<file path="src/rtl/cnn_pkg.sv">
`default_nettype none
// +----------------------------------------------------------------------------+
// | Package     : cnn_pkg                                                      |
// | Description : Shared definitions for the convolution datapath: default     |
// |               word/address widths, the feature-map writer state encoding,  |
// |               pixel clamp limits and a saturating signed add helper that   |
// |               is also used by the pooling averager.                        |
// | Revision    : 1.0  initial release                                         |
// +----------------------------------------------------------------------------+
package cnn_pkg;

  localparam int unsigned CNN_DATA_W = 16;
  localparam int unsigned CNN_ADDR_W = 16;

  // Largest and smallest representable signed pixel values.
  localparam logic signed [CNN_DATA_W-1:0] PIX_MAX = {1'b0, {(CNN_DATA_W-1){1'b1}}};
  localparam logic signed [CNN_DATA_W-1:0] PIX_MIN = {1'b1, {(CNN_DATA_W-1){1'b0}}};

  typedef enum logic [2:0] {
    ST_IDLE = 3'd0,
    ST_RUN  = 3'd1,
    ST_RD   = 3'd2,
    ST_WT   = 3'd3,
    ST_WR   = 3'd4,
    ST_DONE = 3'd5
  } fmap_wr_state_t;

  // Add at one extra bit of headroom; when the two top bits disagree the
  // true result left the DATA_W range and the sign bit says which way.
  function automatic logic signed [CNN_DATA_W-1:0] sat_add(
    input logic signed [CNN_DATA_W-1:0] a,
    input logic signed [CNN_DATA_W-1:0] b
  );
    logic signed [CNN_DATA_W:0] s;
    s = {a[CNN_DATA_W-1], a} + {b[CNN_DATA_W-1], b};
    if (s[CNN_DATA_W] != s[CNN_DATA_W-1]) begin
      return s[CNN_DATA_W] ? PIX_MIN : PIX_MAX;
    end
    return s[CNN_DATA_W-1:0];
  endfunction

endpackage
`default_nettype wire

</file>
<file path="src/rtl/fmap_writer_if.sv">
`default_nettype none
// +----------------------------------------------------------------------------+
// | Interface   : fmap_writer_if                                               |
// | Description : Configuration, pixel-stream and feature-map RAM signals of   |
// |               the feature-map writer.                                      |
// |   cfg_start/cfg_base/cfg_dim/cfg_first : map configuration (to writer)     |
// |   px_valid/px_data -> , <- px_ready     : pixel stream handshake           |
// |   mem_addr/mem_re/mem_we/mem_wdata ->   : RAM command (from writer)        |
// |   mem_rdata                             : RAM read data, 1 cycle latency   |
// |   busy/done                             : status (from writer)             |
// | Modports    : master = writer side, slave = environment side               |
// | Revision    : 1.0  initial release                                         |
// +----------------------------------------------------------------------------+
interface fmap_writer_if
  import cnn_pkg::*;
#(
  parameter int unsigned DATA_W = CNN_DATA_W,
  parameter int unsigned ADDR_W = CNN_ADDR_W,
  parameter int unsigned DIM_W  = 8
);
  logic                     cfg_start;
  logic [ADDR_W-1:0]        cfg_base;
  logic [DIM_W-1:0]         cfg_dim;
  logic                     cfg_first;
  logic                     px_valid;
  logic                     px_ready;
  logic signed [DATA_W-1:0] px_data;
  logic [ADDR_W-1:0]        mem_addr;
  logic                     mem_re;
  logic signed [DATA_W-1:0] mem_rdata;
  logic                     mem_we;
  logic signed [DATA_W-1:0] mem_wdata;
  logic                     busy;
  logic                     done;

  modport master (
    input  cfg_start, cfg_base, cfg_dim, cfg_first,
    input  px_valid, px_data, mem_rdata,
    output px_ready, mem_addr, mem_re, mem_we, mem_wdata, busy, done
  );

  modport slave (
    output cfg_start, cfg_base, cfg_dim, cfg_first,
    output px_valid, px_data, mem_rdata,
    input  px_ready, mem_addr, mem_re, mem_we, mem_wdata, busy, done
  );
endinterface
`default_nettype wire

</file>
<file path="src/rtl/fmap_writer_sat_adder.sv">
`default_nettype none
// +----------------------------------------------------------------------------+
// | Module      : sat_adder                                                    |
// | Description : Combinational signed saturating adder. The result is        |
// |               clamped to the DATA_W two's-complement range.               |
// |   a, b : signed addends (DATA_W)                                           |
// |   sum  : clamped signed sum (DATA_W)                                       |
// | Revision    : 1.0  initial release                                         |
// +----------------------------------------------------------------------------+
module sat_adder
  import cnn_pkg::*;
#(
  parameter int unsigned DATA_W = CNN_DATA_W
) (
  input  logic signed [DATA_W-1:0] a,
  input  logic signed [DATA_W-1:0] b,
  output logic signed [DATA_W-1:0] sum
);

  generate
    if (DATA_W == CNN_DATA_W) begin : g_pkg
      // Default width: share the exact helper used elsewhere in the datapath.
      assign sum = sat_add(a, b);
    end else begin : g_generic
      logic signed [DATA_W:0] ext;
      assign ext = {a[DATA_W-1], a} + {b[DATA_W-1], b};
      assign sum = (ext[DATA_W] != ext[DATA_W-1])
                   ? {ext[DATA_W], {(DATA_W-1){~ext[DATA_W]}}}
                   : ext[DATA_W-1:0];
    end
  endgenerate

endmodule
`default_nettype wire

</file>
<file path="src/rtl/fmap_writer.sv">
`default_nettype none
// +----------------------------------------------------------------------------+
// | Module      : fmap_writer                                                  |
// | Description : Writes one output feature map, pixel by pixel in raster     |
// |               order, to base+idx of the feature-map RAM. The first        |
// |               filter of a group overwrites; later filters read, add with  |
// |               saturation, and write back.                                 |
// |   clk, rst : clock, synchronous active-high reset                          |
// |   bus      : fmap_writer_if.master (config, pixel stream, RAM, status)    |
// | Revision    : 1.0  initial release                                         |
// +----------------------------------------------------------------------------+
module fmap_writer
  import cnn_pkg::*;
#(
  parameter int unsigned DATA_W = CNN_DATA_W,
  parameter int unsigned ADDR_W = CNN_ADDR_W,
  parameter int unsigned DIM_W  = 8
) (
  input  logic          clk,
  input  logic          rst,
  fmap_writer_if.master bus
);

  localparam int unsigned TOT_W = 2 * DIM_W;

  fmap_wr_state_t           state_q, state_d;
  logic [TOT_W-1:0]         idx_q, idx_d;
  logic [TOT_W-1:0]         total_q, total_d;
  logic [ADDR_W-1:0]        base_q, base_d;
  logic [ADDR_W-1:0]        addr_q, addr_d;
  logic                     first_q, first_d;
  logic signed [DATA_W-1:0] pix_q, pix_d;
  logic signed [DATA_W-1:0] wdata_q, wdata_d;

  logic [TOT_W-1:0]         dim_ext;
  logic [ADDR_W-1:0]        cur_addr;
  logic                     last_px;
  logic signed [DATA_W-1:0] acc_sum;

  assign dim_ext  = {{DIM_W{1'b0}}, bus.cfg_dim};
  // Address arithmetic wraps modulo 2^ADDR_W.
  assign cur_addr = base_q + ADDR_W'(idx_q);
  assign last_px  = (idx_q == total_q - TOT_W'(1));

  sat_adder #(.DATA_W(DATA_W)) u_sat_adder (
    .a   (bus.mem_rdata),
    .b   (pix_q),
    .sum (acc_sum)
  );

  // State register
  always_ff @(posedge clk) begin
    if (rst) begin
      state_q <= ST_IDLE;
    end else begin
      state_q <= state_d;
    end
  end

  // Next-state logic
  always_comb begin
    state_d = state_q;
    case (state_q)
      ST_IDLE: begin
        if (bus.cfg_start) begin
          state_d = (bus.cfg_dim == '0) ? ST_DONE : ST_RUN;
        end
      end
      ST_RUN: begin
        if (bus.px_valid) begin
          state_d = first_q ? ST_WR : ST_RD;
        end
      end
      ST_RD:   state_d = ST_WT;
      ST_WT:   state_d = ST_WR;
      ST_WR:   state_d = last_px ? ST_DONE : ST_RUN;
      ST_DONE: state_d = ST_IDLE;
      default: state_d = ST_IDLE;
    endcase
  end

  // Datapath next values
  always_comb begin
    idx_d   = idx_q;
    total_d = total_q;
    base_d  = base_q;
    addr_d  = addr_q;
    first_d = first_q;
    pix_d   = pix_q;
    wdata_d = wdata_q;
    case (state_q)
      ST_IDLE: begin
        if (bus.cfg_start) begin
          base_d  = bus.cfg_base;
          first_d = bus.cfg_first;
          total_d = dim_ext * dim_ext;
          idx_d   = '0;
        end
      end
      ST_RUN: begin
        if (bus.px_valid) begin
          pix_d  = bus.px_data;
          // Address is fixed at handshake so RD and WR see the same value.
          addr_d = cur_addr;
          if (first_q) begin
            wdata_d = bus.px_data;
          end
        end
      end
      ST_WT: begin
        // mem_rdata is valid here, one cycle after the RD request.
        wdata_d = acc_sum;
      end
      ST_WR: begin
        if (!last_px) begin
          idx_d = idx_q + TOT_W'(1);
        end
      end
      default: ;
    endcase
  end

  always_ff @(posedge clk) begin
    if (rst) begin
      idx_q   <= '0;
      total_q <= '0;
      base_q  <= '0;
      addr_q  <= '0;
      first_q <= 1'b0;
      pix_q   <= '0;
      wdata_q <= '0;
    end else begin
      idx_q   <= idx_d;
      total_q <= total_d;
      base_q  <= base_d;
      addr_q  <= addr_d;
      first_q <= first_d;
      pix_q   <= pix_d;
      wdata_q <= wdata_d;
    end
  end

  // Output decode (Moore)
  logic px_ready_o, mem_re_o, mem_we_o, busy_o, done_o;

  always_comb begin
    px_ready_o = 1'b0;
    mem_re_o   = 1'b0;
    mem_we_o   = 1'b0;
    busy_o     = 1'b0;
    done_o     = 1'b0;
    case (state_q)
      ST_RUN:  begin px_ready_o = 1'b1; busy_o = 1'b1; end
      ST_RD:   begin mem_re_o   = 1'b1; busy_o = 1'b1; end
      ST_WT:   begin                    busy_o = 1'b1; end
      ST_WR:   begin mem_we_o   = 1'b1; busy_o = 1'b1; end
      ST_DONE: begin done_o     = 1'b1; busy_o = 1'b1; end
      default: ;
    endcase
  end

  assign bus.px_ready  = px_ready_o;
  assign bus.mem_re    = mem_re_o;
  assign bus.mem_we    = mem_we_o;
  assign bus.busy      = busy_o;
  assign bus.done      = done_o;
  assign bus.mem_addr  = addr_q;
  assign bus.mem_wdata = wdata_q;

endmodule
`default_nettype wire

</file>
<file path="src/flat_wrapper.sv">
// flat-port wrapper written by rule: the top's interface ports become plain ports
module fmap_writer_flat import cnn_pkg::*;
#(
  parameter int unsigned DATA_W = CNN_DATA_W,
  parameter int unsigned ADDR_W = CNN_ADDR_W,
  parameter int unsigned DIM_W  = 8
)
  (clk, rst, bus_cfg_start, bus_cfg_base, bus_cfg_dim, bus_cfg_first, bus_px_valid, bus_px_data, bus_mem_rdata, bus_px_ready, bus_mem_addr, bus_mem_re, bus_mem_we, bus_mem_wdata, bus_busy, bus_done);
  fmap_writer_if #(.DATA_W(DATA_W), .ADDR_W(ADDR_W), .DIM_W(DIM_W)) bus_i ();
  input  logic clk;
  input  logic rst;
  input wire logic [$bits(bus_i.cfg_start)-1:0] bus_cfg_start;
  input wire logic [$bits(bus_i.cfg_base)-1:0] bus_cfg_base;
  input wire logic [$bits(bus_i.cfg_dim)-1:0] bus_cfg_dim;
  input wire logic [$bits(bus_i.cfg_first)-1:0] bus_cfg_first;
  input wire logic [$bits(bus_i.px_valid)-1:0] bus_px_valid;
  input wire logic [$bits(bus_i.px_data)-1:0] bus_px_data;
  input wire logic [$bits(bus_i.mem_rdata)-1:0] bus_mem_rdata;
  output wire logic [$bits(bus_i.px_ready)-1:0] bus_px_ready;
  output wire logic [$bits(bus_i.mem_addr)-1:0] bus_mem_addr;
  output wire logic [$bits(bus_i.mem_re)-1:0] bus_mem_re;
  output wire logic [$bits(bus_i.mem_we)-1:0] bus_mem_we;
  output wire logic [$bits(bus_i.mem_wdata)-1:0] bus_mem_wdata;
  output wire logic [$bits(bus_i.busy)-1:0] bus_busy;
  output wire logic [$bits(bus_i.done)-1:0] bus_done;
  assign bus_i.cfg_start = bus_cfg_start;
  assign bus_i.cfg_base = bus_cfg_base;
  assign bus_i.cfg_dim = bus_cfg_dim;
  assign bus_i.cfg_first = bus_cfg_first;
  assign bus_i.px_valid = bus_px_valid;
  assign bus_i.px_data = bus_px_data;
  assign bus_i.mem_rdata = bus_mem_rdata;
  assign bus_px_ready = bus_i.px_ready;
  assign bus_mem_addr = bus_i.mem_addr;
  assign bus_mem_re = bus_i.mem_re;
  assign bus_mem_we = bus_i.mem_we;
  assign bus_mem_wdata = bus_i.mem_wdata;
  assign bus_busy = bus_i.busy;
  assign bus_done = bus_i.done;
  fmap_writer #(.DATA_W(DATA_W), .ADDR_W(ADDR_W), .DIM_W(DIM_W)) u_core (.clk(clk), .rst(rst), .bus(bus_i));
endmodule
</file>
<file path="config.mk">
export PLATFORM = asap7
export DESIGN_NAME = fmap_writer_flat
export DESIGN_NICKNAME = d
export VERILOG_FILES = /design/src/rtl/cnn_pkg.sv /design/src/rtl/fmap_writer_if.sv /design/src/rtl/fmap_writer_sat_adder.sv /design/src/rtl/fmap_writer.sv /design/src/flat_wrapper.sv
export SDC_FILE = /design/constraint.sdc
export NUM_CORES = 1
export LEC_CHECK = 0
export BUFFER_PORTS_ARGS = -buffer_cell BUFx4_ASAP7_75t_R
export CORE_MARGIN = 1
export CORE_UTILIZATION = 45
export CORNER = BC
export CTS_CLUSTER_DIAMETER = 50
export DETAILED_ROUTE_END_ITERATION = 7
export PLACE_DENSITY = 0.7
export SYNTH_ARGS = -nofsm -noshare
export SYNTH_HDL_FRONTEND = slang
export SYNTH_SLANG_ARGS = --single-unit
</file>
<file path="constraint.sdc">
# times in ps, capacitances in fF
create_clock -name clk -period 760 [get_ports clk]
set_clock_uncertainty 10 [all_clocks]
set_input_delay 76 -clock clk [delete_from_list [all_inputs] [get_ports clk]]
set_output_delay 76 -clock clk [all_outputs]
set_load 2 [all_outputs]
</file>
* After elaboration in Yosys (flattened, before gate mapping) *
Cells that the tools add are included.

word-level totals
  bits in registers = 100
  output and inout port bits = 37

operators by class
  add/subtract/negate cells = 4
  $mul = 1
  equal/unequal tests = 11
  muxes and demuxes = 21
  reduce and logical (&&, ||, !) cells = 10

operator list
  cell                   number
  $mux 16                7
  $pmux 16 s2            2
  $add 16x16->17         1
  $add 16x1->16 const B  1
  $add 16x16->16         1
  $eq 16x16->1           1
  $mul 8x8->16           1
  $sub 16x1->16 const B  1
  $mux 3                 5
  $pmux 3 s5             1
  $logic_not 8->1        1
  $eq 3x2->1 const B     2
  $eq 3x3->1 const B     2
  $mux 1                 6
  $ne 2x2->1 const B     3
  $reduce_and 2->1       3
  $reduce_and 3->1       2
  $reduce_or 5->1        1
  $reduce_bool 2->1      2
  $eq 3x1->1 const B     1
  $logic_not 3->1        1
  $ne 2x1->1 const B     1
  $ne 1x1->1             1

* Longest topological paths before layout *
Gate-level depths: netlist of run 1.

  word-level depth = 5
  mapped depth = 20

* Hierarchy *
From an unflattened synthesis of run 1, not the netlist that was laid out.

unflattened totals
  cells, all modules = 976
  area, all modules = 118.229 µm²

by module, submodules not included
  module       times used  cells each  area each (µm²)  seq. area each (µm²)
  fmap_writer  1           859         104.641          28.868
  sat_adder    1           117         13.589           0.000

* Least setup slack after synthesis of run 1 *
Ideal clock, no wire load.

  path type = in2reg
  from = input port bus_mem_rdata[1]
  to = register u_core.wdata_q[1] (netlist: u_core.bus.mem_wdata[1])
  setup time = 10.1 ps
  arrival time = 539.0 ps
  data required time = 739.9 ps
  setup slack = 201.0 ps
  stages on the path = 20
  cells stage by stage = INVx1 > OA211x2 > AOI211x1 > FAx1 > INVx1 > MAJx2 > AO221x1 > OA211x2 > NOR2x1 > MAJx2 > MAJx2 > MAJx2 > MAJx2 > FAx1 > FAx1 > NOR2x1 > OA211x2 > AO21x1 > OR2x2 > OA211x2

between the ends
  cells in the longest elaborated chain, start to end = 5
  elaborated cells on any way between the ends = 7
  classes of those cells = add/sub (1); eq/ne (1); mux (5)

RTL lines
  element                                line                          RTL
  start, declared                        flat_wrapper.sv:18            input wire logic [$bits(bus_i.mem_rdata)-1:0] bus_mem_rdata;
  $add 16x16->17 *                       cnn_pkg.sv:35                 s = {a[CNN_DATA_W-1], a} + {b[CNN_DATA_W-1], b};
  $mux 16 or $ne 1x1->1 (tied branches)  cnn_pkg.sv:37, cnn_pkg.sv:36
  $mux 16 or $mux 1 (tied branches)      cnn_pkg.sv:36                 if (s[CNN_DATA_W] != s[CNN_DATA_W-1]) begin
  $mux 16 *                              cnn_pkg.sv:39                 return s[CNN_DATA_W-1:0];
  $pmux 16 s2 *                          fmap_writer.sv:91             case (state_q)
  end signal, assigned                   fmap_writer.sv:139            wdata_q <= wdata_d;
  end, declared                          fmap_writer.sv:33             logic signed [DATA_W-1:0] wdata_q, wdata_d;

Every way passes the cells marked *; elsewhere a longest branch is shown, timed or not. The select of a mux whose other input is x is not followed.
A chain may end at the register's enable or synchronous reset.

* Worst setup path in the final report of run 1 *
  from = register u_core.pix_q[1]
  to = register u_core.wdata_q[14] (netlist: u_core.bus.mem_wdata[14])

between the ends
  cells in the longest elaborated chain, start to end = 5
  elaborated cells on any way between the ends = 7
  classes of those cells = add/sub (1); eq/ne (1); mux (5)

RTL lines
  element                                line                          RTL
  start, declared                        fmap_writer.sv:32             logic signed [DATA_W-1:0] pix_q, pix_d;
  start signal, assigned                 fmap_writer.sv:138            pix_q <= pix_d;
  $add 16x16->17 *                       cnn_pkg.sv:35
  $mux 16 or $ne 1x1->1 (tied branches)  cnn_pkg.sv:37, cnn_pkg.sv:36
  $mux 16 or $mux 1 (tied branches)      cnn_pkg.sv:36
  $mux 16 *                              cnn_pkg.sv:39
  $pmux 16 s2 *                          fmap_writer.sv:91

Marked as above.

==> results.md, run 1 <==
* Placed wire-length estimate at 1680 µm
* Routed WL at 2220 µm
* Final non-filler cell total at 1066
* Ys async rst share at 0
* Final hold vios at 0
* R2r startpoint: u_core.pix_q[1]
* RSZ-0062 raised after global routing: no
* Total CTS buffers at 9
* Period minus WS final at 559 ps
* Area after DPL at 122 µm²
* Delay-heaviest family, CP: adder cells
* Vias at 8101
* Syn Nets at 978
* Tot Pwr at 0.607 mW
* Clock share of power at 0.171
* CP Class: flip-flop to flip-flop
* Yosys warns at 1
* Site Rows at 58
* Clock Tree Buf Depth at 2
* Initial Util at 0.460
* Worst-Margin Slew at 221 ps
* Nets at 1024
* Outcome: finished, final reports clean
* Gr ovfl total at 0
* Cells after Synth at 901
* Die area at 322 µm²
* FF+latch count, synth at 99
* Dpl ws at 150 ps
* CP Cell Sequence: OA211x2 -> AOI211x1 -> FAx1 -> INVx1 -> MAJx2 -> AO221x1 -> OA211x2 -> NOR2x1 -> MAJx2 -> MAJx2 -> MAJx2 -> MAJx2 -> FAx1 -> FAx1 -> NOR2x1 -> OA211x2 -> AO21x1 -> OR2x2 -> OA211x2
* CP Data Required Time at 798 ps
* Worst r2r dst: u_core.bus.mem_wdata[14]
* Area Overhead vs Synth at 8.22%
* Worst setup SP type: flip-flop
* Final ANT Viol Nets at 0
* Sequential share of power at 0.392
* Pwr/cell area at 4910 nW/µm²
* Setup ws final at 201 ps
* Core ar. at 249 µm²
* Fin Setup TNS at 0 ps
* Worst slew margin at 0.309
* Avg WL per Cell at 2.08 µm
* CTS Root Cell: BUFx4
* Fmax at 1790 MHz
* Max Cap Viol at 0
* Worst path slowest cell: FAx1
* CTS tree: built
* Crit path top cell by count: MAJx2
* IO Count at 98
* Vias in the first global route at 7400
* HP Start: u_core.bus.mem_wdata[0]
* Syn Area/Cell at 0.127 µm²
* Min-delay worst type: flip-flop to flip-flop
* Latest clock arrival within the worst-skew pair at 51 ps
* Ant. Diodes at 0
* Via density at 7.60
* Max-slew violations at 0
* Crit share post-route at 0.736
* GPL Wtd Cong at 0.553
* DRT iter0 DRCs at 236
* Hold Path Stages at 1
* Chip width at 17.9 µm
* Net Sw Power at 0.201 mW
* Bufs and invs on worst path at 1
* Netlist Area Pre-Place at 114 µm²
* Crit path DAT at 598 ps
* R2R cell count at 19
* CP max stage delay at 78 ps
* Clock sinks at 99
* Crit path max fanout at 8
* Post_cts resized at 0
* R2r setup slk at 201 ps
* Number of H-tree levels at 3
* Post-route core utilization at 0.497
* Pleak at 86.6 nW
* Critical path endpoint category: flip-flop
* Largest net degree at the start of global routing at 48
* Buffers added on ports at 97
* Inst Count DP at 1052
* Maximum VDD drop at 1.63 mV
* Share of layout cells above drive strength 1 at 0.480
* Worst-path clk slew at 23 ps
* Hold Buf Count CTS at 0
* Synth cell types at 53
* Setup violators final at 0
* DRC Markers at 0
* Die Ht at 17.9 µm
* Dominant synthesized flop cell: DFFHQNx1
* Final Instance Area at 124 µm²
* Sw Share at 0.331
* Setup repair bufs after CTS at 0
* Sequential element share of the synthesized area at 0.253
* Internal at 0.406 mW
* Pre-antenna DRT Iters at 4
* Endpoint, Worst Hold: u_core.bus.mem_wdata[0]
* Combinational share of power at 0.437
* First-pass GRT wire length at 3570 µm
* GR Util All Layers at 0.0836
* Hold_ws at 31.6 ps
==> registers in the layout, summed over array words and instances (netlist names) <==
| signal | cells |
|---|---|
| u_core.base_q | 16 |
| u_core.bus.mem_addr | 16 |
| u_core.bus.mem_wdata | 16 |
| u_core.idx_q | 16 |
| u_core.pix_q | 16 |
| u_core.total_q | 15 |
| u_core.state_q | 3 |
| u_core.first_q | 1 |
==> worst reg2reg max path, stage delays in order (launching register included) <==
cell and delay (ps):
DFFHQNx1 52, OA211x2 37, AOI211x1 20, FAx1 25
INVx1 13, MAJx2 23, AO221x1 23, OA211x2 23
NOR2x1 14, MAJx2 23, MAJx2 22, MAJx2 21
MAJx2 22, FAx1 22, FAx1 78, NOR2x1 40
OA211x2 34, AO21x1 16, OR2x2 16, OA211x2 25
==> synth_stat cells, types with 14 or more instances <==
cell	number	area, µm²
AND2x2	39	3.41
BUFx2	51	3.72
OA21x2	29	2.96
MAJx2	29	3.81
DFFHQNx1	99	28.9
NAND2x1	62	5.42
OR2x2	26	2.27
OR3x1	19	1.66
XNOR2x2	64	10.3
AO21x1	66	5.77
INVx1	102	4.46
OA211x2	87	10.1
FAx1	16	3.27
XOR2x2	26	4.17
AND3x1	24	2.10
NOR2x1	14	1.22
==> placed cells by master (no fill, tap or decap), types with 4 or more instances in the layout <==
master | Yosys | routed
OR3x1 | 19 | 19
XOR2x2 | 26 | 26
AO21x1 | 66 | 66
AO22x1 | 7 | 7
AOI21x1 | 11 | 11
OR2x2 | 26 | 26
OA211x2 | 87 | 87
XNOR2x2 | 64 | 64
AOI221x1 | 5 | 5
NAND2x1 | 62 | 62
DFFHQNx1 | 99 | 99
AND4x1 | 12 | 12
OR4x1 | 7 | 7
AND2x2 | 39 | 39
FAx1 | 16 | 16
AND5x2 | 4 | 4
AND3x2 | 6 | 6
OA22x2 | 4 | 4
XNOR2x1 | 5 | 5
OR3x4 | 7 | 7
MAJx2 | 29 | 29
AO32x1 | 4 | 4
OA21x2 | 29 | 29
OAI21x1 | 8 | 8
AND3x1 | 24 | 24
AOI211x1 | 6 | 6
AOI22x1 | 5 | 5
BUFx4 | 0 | 106
AO221x1 | 11 | 11
OR5x1 | 6 | 6
INVx1 | 102 | 102
NOR2x1 | 14 | 14
==> routing by layer <==
layer	track usage	wire length, µm	share of wire
M2	0.206	902	0.41
M3	0.163	1070	0.48
M4	0.0127	173	0.078
M5	0.0256	74	0.033
M6	0	0	0
M7	0	0	0
==> power groups by stage <==
stage                     Sequential (mW)  Combinational [mW]  Clock, mW
final                               0.238               0.265      0.104
after global routing                0.239               0.277      0.110
after CTS                           0.238               0.266      0.105
after detailed placement            0.246               0.266          0
after global placement              0.246               0.264          0
after floorplan                     0.242               0.235          0
==> kinds of logic after synthesis <==
logic type,synth area share
buf+inv,0.0866
flops,0.253
fa+ha+maj,0.0619
simple gates,0.209
compound gates,0.255
xor+xnor,0.134
==> layout make-up <==
type / instances / area (µm²)
sequential: 99 / 28.9
clock buffer: 12 / 1.22
tap: 116 / 3.38
multi-input combinational: 636 / 75.5
clock inverter: 2 / 0.146
inverter: 102 / 4.46
fill: 1314 / 125
timing repair buffer: 99 / 10.1
==> how the worst max path moves through the flow <==
| stage | startpoint | to | cells after the start |
|---|---|---|---|
| after floorplan | bus_mem_rdata[1] | u_core.bus.mem_wdata[1] | 20 |
| after global placement | bus_mem_rdata[1] | u_core.bus.mem_wdata[1] | 21 |
| after detailed placement | bus_mem_rdata[1] | u_core.bus.mem_wdata[1] | 21 |
| after CTS | u_core.pix_q[1] | u_core.bus.mem_wdata[14] | 19 |
| after global routing | u_core.pix_q[1] | u_core.bus.mem_wdata[14] | 19 |
| final | u_core.pix_q[1] | u_core.bus.mem_wdata[14] | 19 |
Power figures use the tool's default switching activity.
==> run 2: changes to the inputs <==
Settings changed: PLACE_DENSITY 0.7 to 0.72.
Clock period 760 ps to 500 ps, I/O delays scaled along.
==> run 2 against run 1 <==
  * Final area is 2.4% higher
  * Cell count is 2.0% higher
  * Routed wire length is 1.7% lower
  * Maximum frequency is 18% higher
  * First-iteration DRC count is 1.7% higher
  * Critical path type unchanged
  * Sequential power is 52% higher
  * Non-clock buffer count is 19 higher
  * Via count is 0.60% higher
  * Die area stayed put
==> results.md, run 2 (synthesis gave the netlist of run 1 again) <==
* Largest net degree at the start of global routing at 55 (+15%)
* Via density at 7.50 (-1.3%)
* R2r setup slk at 26 ps (-175 ps)
* Avg WL per Cell at 2.01 µm (-3.6%)
* Die area at 322 µm² (unchanged)
* DRC Markers at 0 (unchanged)
* Commonest non-fill, non-tap cell in the layout: BUFx4
* Min-delay worst type: input pin to flip-flop
* Delay-heaviest family, CP: adder cells
* Highest routed layer: M5
* Final hold vios at 0 (unchanged)
* Clock sinks at 99 (unchanged)
* WL M2 at 917 µm (+1.7%)
* Crit share post-route at 0.948 (+0.212)
* Worst-Margin Slew at 194 ps (-26.5 ps)
* Core ar. at 249 µm² (unchanged)
* Most frequent cells in the layout: BUFx4, INVx1, DFFHQNx1
* CP Class: flip-flop to flip-flop
* Inst Count DP at 1070 (+1.7%)
* Number of H-tree levels at 3 (unchanged)
* Area Overhead vs Synth at 10.8%
* Routed wl M4 at 158 µm (-8.7%)
* Routed WL at 2180 µm (-1.7%)
* Max-slew violations at 0 (unchanged)
* Combinational share of power at 0.419 (-0.018)
* Gr ovfl total at 0 (unchanged)
* Maximum VDD drop at 3.39 mV (+110%)
* Worst path slowest cell: DFFHQNx1
* Buffers added on ports at 97 (unchanged)
* Sequential share of power at 0.365 (-0.027)
* Sw Share at 0.314 (-0.0165)
* Final non-filler cell total at 1087 (+2.0%)
* DRT iter0 DRCs at 240 (+1.7%)
* Total CTS buffers at 9 (unchanged)
* CP Data Required Time at 539 ps (-260 ps)
* CTS Root Cell: BUFx4
* Pre-antenna DRT Iters at 4 (unchanged)
* Vias in the first global route at 7422 (+0.30%)
* Ant. Diodes at 0 (unchanged)
* Internal at 0.679 mW (+67%)
* Post-route core utilization at 0.509 (+0.0118)
* Setup violators final at 0 (unchanged)
* Hold Path Stages at 2 (+1)
* Critical path endpoint category: flip-flop
* Initial Util at 0.460 (unchanged)
* Pwr/cell area at 7830 nW/µm² (+59%)
* CP Cell Sequence: OA222x2 -> AOI211x1 -> FAx1 -> INVx1 -> MAJx2 -> AO221x1 -> OA211x2 -> NOR2x2 -> MAJx2 -> MAJx2 -> MAJx2 -> MAJx2 -> FAx1 -> FAx1 -> BUFx3 -> NAND2x2 -> OA211x2 -> AO21x1 -> OR2x2 -> OA211x2
* Latest clock arrival within the worst-skew pair at 51 ps (about the same)
* Worst-path clk slew at 23 ps (about the same)
* Net Sw Power at 0.311 mW (+55%)
* Final ANT Viol Nets at 0 (unchanged)
* Crit path top cell by count: MAJx2
* Chip width at 17.9 µm (unchanged)
* Nets at 1043 (+1.9%)
* Max Cap Viol at 0 (unchanged)
* Placed wire-length estimate at 1680 µm (-0.46%)
* Fin Setup TNS at 0 ps (unchanged)
* CTS tree: built
* Outcome: finished, final reports clean
* GPL Wtd Cong at 0.574 (+3.8%)
* Clock share of power at 0.216 (+0.045)
* M3 Wirelength at 1040 µm (-3.1%)
* Endpoint, Worst Hold: u_core.bus.mem_addr[7]
* CP max stage delay at 44 ps (-34 ps)
* Crit path DAT at 513 ps (-85 ps)
* GR Util All Layers at 0.0826 (-0.00104)
* Clock Tree Buf Depth at 2 (unchanged)
* HP Start: rst
* IO Count at 98 (unchanged)
* R2r startpoint: u_core.pix_q[2]
* Period minus WS final at 474 ps (-85.3 ps)
* Worst slew margin at 0.392 (+0.0827)
* R2R cell count at 20 (+1)
* Fmax at 2110 MHz (+18%)
* Share of layout cells above drive strength 1 at 0.497 (+0.0174)
* Hold Buf Count CTS at 0 (unchanged)
* Vias at 8150 (+0.60%)
* RSZ-0062 raised after global routing: no
* Pleak at 89.6 nW (+3.4%)
* Worst setup SP type: flip-flop
* Bufs and invs on worst path at 2 (+1)
* Die Ht at 17.9 µm (unchanged)
* Worst r2r dst: u_core.bus.mem_wdata[14]
* Crit path max fanout at 6 (-2)
* Site Rows at 58 (unchanged)
* First-pass GRT wire length at 3550 µm (-0.48%)
## run 2: cell types whose count changed in the layout (fill, tap and decap cells not counted), moves of 2 or more
cell | previous run | this run
BUFx2 | 1 | 3
INVx1 | 102 | 100
BUFx24 | 0 | 2
INVx3 | 2 | 0
BUFx3 | 2 | 20
NOR2x2 | 1 | 3
NOR2x1 | 14 | 12
## run 2: what timing repair did
action / 4_1_cts / 5_1_grt
resized for setup: 0 / 2
endpoints found under the hold margin: 0 / 0
setup buffers: 0 / 1
endpoints found under the setup margin: 0 / 7
## run 2: final cells by class
class / instances / area (µm²)
timing repair buffer: 118 / 11.8
fill: 1285 / 122
inverter: 102 / 4.58
tap: 116 / 3.38
clock buffer: 15 / 2.13
sequential: 99 / 28.9
multi-input combinational: 636 / 75.7
clock inverter: 1 / 0.102
## run 2: metal layers
layer / vias up / track usage
M5: 0 / 0.0218
M2: 4489 / 0.207
M7: - / 0
M1: 3216 / -
M4: 67 / 0.0146
M6: 0 / 0
M3: 378 / 0.159
## run 2: worst max path at each step
stage / slack (ps) / depth (start not counted) / end / startpoint
floorplan: -17 / 20 / u_core.bus.mem_wdata[4] / bus_mem_rdata[1]
global placement: -25 / 22 / u_core.bus.mem_wdata[14] / bus_mem_rdata[1]
detailed placement: -30 / 22 / u_core.bus.mem_wdata[4] / bus_mem_rdata[1]
CTS: 7 / 20 / u_core.bus.mem_wdata[4] / u_core.pix_q[1]
global route: 14 / 20 / u_core.bus.mem_wdata[1] / u_core.pix_q[1]
finish: 26 / 20 / u_core.bus.mem_wdata[14] / u_core.pix_q[2]
## run 2: metrics by stage
step | total power [mW] | area [µm²] | setup WS [ps] | hold WS (ps)
floorplan | 0.725 | 115 | -17.1 | 29.0
global placement | 0.786 | 124 | -24.6 | 30.8
detailed placement | 0.788 | 124 | -29.7 | 30.1
CTS | 0.993 | 126 | 6.65 | 7.34
global route | 1.02 | 127 | 13.5 | 7.10
finish | 0.991 | 127 | 26.0 | 10.4
## run 2: power groups by stage
stage,Sequential (mW),Clock (mW),Combinational [mW]
global route,0.364,0.223,0.434
finish,0.361,0.214,0.415
CTS,0.362,0.216,0.416
detailed placement,0.374,0,0.415
global placement,0.373,0,0.413
floorplan,0.368,0,0.358
## run 2: worst register-to-register path: stages (launching register included)
cell and delay (ps):
DFFHQNx1 44, OA222x2 28, AOI211x1 13, FAx1 28
INVx1 11, MAJx2 23, AO221x1 25, OA211x2 32
NOR2x2 11, MAJx2 19, MAJx2 20, MAJx2 19
MAJx2 19, FAx1 18, FAx1 34, BUFx3 22
NAND2x2 12, OA211x2 28, AO21x1 16, OR2x2 16
OA211x2 26
==> run 3: changes to the inputs <==
Settings changed: BUFFER_PORTS_ARGS -buffer_cell BUFx4_ASAP7_75t_R to not set, CTS_CLUSTER_SIZE set to 10, DONT_BUFFER_PORTS set to 1, PLACE_DENSITY 0.72 to 0.7.
==> run 3 against run 2 <==
  * First-iteration DRC count rose by 1.7%
  * Sequential power about the same
  * Sequential share of layout area grew 1.5 points
  * Sequential cell count stayed put
  * Utilization down 3.1 points
  * Via count fell by 2.8%
  * Largest cell class unchanged
==> results.md, run 3 (synthesis gave the netlist of run 1 again) <==
* Outcome: finished, final reports clean
* Crit share post-route at 0.965 (+0.0169)
* Most frequent cells in the layout: INVx1, DFFHQNx1, OA211x2
* Number of H-tree levels at 3 (unchanged)
* Final hold vios at 0 (unchanged)
* Tot Pwr at 0.946 mW (-4.5%)
* Period minus WS final at 482 ps (+8.45 ps)
* Net Sw Power at 0.305 mW (-2.0%)
* Core ar. at 249 µm² (unchanged)
* Gr ovfl total at 0 (unchanged)
* Buffers added on ports at 0 (-100%)
* IO Count at 98 (unchanged)
* Latest clock arrival within the worst-skew pair at 52 ps (about the same)
* Final Instance Area at 119 µm² (-6.2%)
* CTS tree: built
* Internal at 0.641 mW (-5.7%)
* Initial Util at 0.460 (unchanged)
* Min-delay worst type: input pin to flip-flop
* Die Ht at 17.9 µm (unchanged)
* CTS Root Cell: BUFx4
* Clock sinks at 99 (unchanged)
* Max Cap Viol at 0 (unchanged)
* Vias in the first global route at 7002 (-5.7%)
* Ant. Diodes at 0 (unchanged)
* Clock share of power at 0.221 (+0.005)
* Worst-Margin Slew at 212 ps (+17.8 ps)
* Fmax at 2070 MHz (-1.8%)
* Via density at 7.76 (+3.5%)
* Largest net degree at the start of global routing at 48 (-13%)
* GPL Wtd Cong at 0.556 (-3.1%)
* Worst setup SP type: flip-flop
* Placed wire-length estimate at 1670 µm (-0.54%)
* Fillers at 1242 (-3.3%)
* Max-slew violations at 0 (unchanged)
* Maximum VDD drop at 3.28 mV (-3.1%)
* Pre-antenna DRT Iters at 4 (unchanged)
* Nets at 977 (-6.3%)
* Vias at 7925 (-2.8%)
* Area after DPL at 114 µm² (-8.2%)
* Worst-path clk slew at 24 ps (about the same)
* Site Rows at 58 (unchanged)
* Final ANT Viol Nets at 0 (unchanged)
* Crit path max fanout at 5 (-1)
* First-pass GRT wire length at 3510 µm (-1.3%)
* Pwr/cell area at 7960 nW/µm² (+1.7%)
* DRT iter0 DRCs at 244 (+1.7%)
* Total CTS buffers at 9 (unchanged)
* RSZ-0062 raised after global routing: no
* Worst slew margin at 0.337 (-0.0555)
* Crit path DAT at 522 ps (+10 ps)
* Combinational share of power at 0.397 (-0.022)
* CP Data Required Time at 540 ps (about the same)
* Setup violators final at 0 (unchanged)
* Sequential share of power at 0.382 (+0.017)
* Hold_ws at 3.16 ps (-7.21 ps)
* Sw Share at 0.322 (+0.00821)
* Share of layout cells above drive strength 1 at 0.460 (-0.0378)
* Commonest non-fill, non-tap cell in the layout: INVx1
* Avg WL per Cell at 2.16 µm (+7.7%)
* Routed WL at 2210 µm (+1.1%)
* Area Overhead vs Synth at 3.96%
* GR Util All Layers at 0.0823 (-0.000265)
* Pleak at 83.0 nW (-7.3%)
* Chip width at 17.9 µm (unchanged)
* Die area at 322 µm² (unchanged)
* Clock Tree Buf Depth at 2 (unchanged)
* Critical path endpoint category: flip-flop
* CP Class: flip-flop to flip-flop
* DRC Markers at 0 (unchanged)
-- run 3: worst paths after layout --
path / depth (start not counted) / from / endpoint / slack (ps)
worst min-delay path: 2 / bus_cfg_dim[1] / u_core.total_q[2] / 3
worst max register to register: 20 / u_core.pix_q[1] / u_core.bus.mem_wdata[10] / 18
worst max-delay path: 20 / u_core.pix_q[1] / u_core.bus.mem_wdata[10] / 18
worst min register to register: 1 / u_core.bus.mem_wdata[0] / u_core.bus.mem_wdata[0] / 32
-- run 3: layout make-up --
class / count / area, µm² / share of cell area
clock buffers: 12 / 1.71 / 0.0144
clock inverters: 4 / 0.452 / 0.00381
inverters: 102 / 4.58 / 0.0385
multi-input cells: 636 / 75.7 / 0.637
flip-flops and latches: 99 / 28.9 / 0.243
well taps: 116 / 3.38 / 0.0285
repair buffers: 52 / 4.11 / 0.0346
-- run 3: repair_timing --
| action | 4_1_cts | 5_1_grt |
|---|---|---|
| endpoints found under the hold margin | 37 | 0 |
| gates resized for setup | 0 | 1 |
| hold buffers | 30 | 0 |
| setup endpoints to repair | 0 | 9 |
| setup buffers | 0 | 5 |
-- run 3: power by group through the flow --
| stage | combinational, mW | clock, mW | sequential [mW] |
|---|---|---|---|
| detailed placement | 0.367 | 0 | 0.374 |
| finish | 0.376 | 0.209 | 0.361 |
| global placement | 0.365 | 0 | 0.373 |
| floorplan | 0.358 | 0 | 0.368 |
| CTS | 0.374 | 0.211 | 0.361 |
| global route | 0.392 | 0.220 | 0.363 |
-- run 3: per-layer routing --
| metal | track usage | share of wire | wire [µm] |
|---|---|---|---|
| M3 | 0.157 | 0.47 | 1030 |
| M7 | 0 | 0 | 0 |
| M5 | 0.0262 | 0.039 | 85 |
| M4 | 0.0197 | 0.093 | 206 |
| M2 | 0.200 | 0.40 | 887 |
| M6 | 0 | 0 | 0 |
-- run 3: critical path: stages (launching register included) --
cell,delay (ps)
DFFHQNx1,46
OA211x2,31
AOI211x1,18
FAx1,21
INVx1,12
MAJx2,19
AO221x1,22
OA211x2,24
NOR2x2,8
MAJx2,20
MAJx2,21
MAJx2,21
MAJx2,22
FAx1,21
FAx1,41
BUFx3,20
NOR2x1,15
BUFx3,20
OR3x1,20
AO221x1,20
OA211x2,25
-- run 3: through the flow --
stage,setup slack (ps),utilization,instances,TNS [ps]
after floorplan,-17.1,-,901,-87.7
after global placement,-0.615,0.458,970,-1.16
after detailed placement,-3.93,0.458,970,-10.9
after CTS,7.06,0.476,1016,0
after global routing,4.28,0.478,1021,0
final,17.6,0.478,1021,0
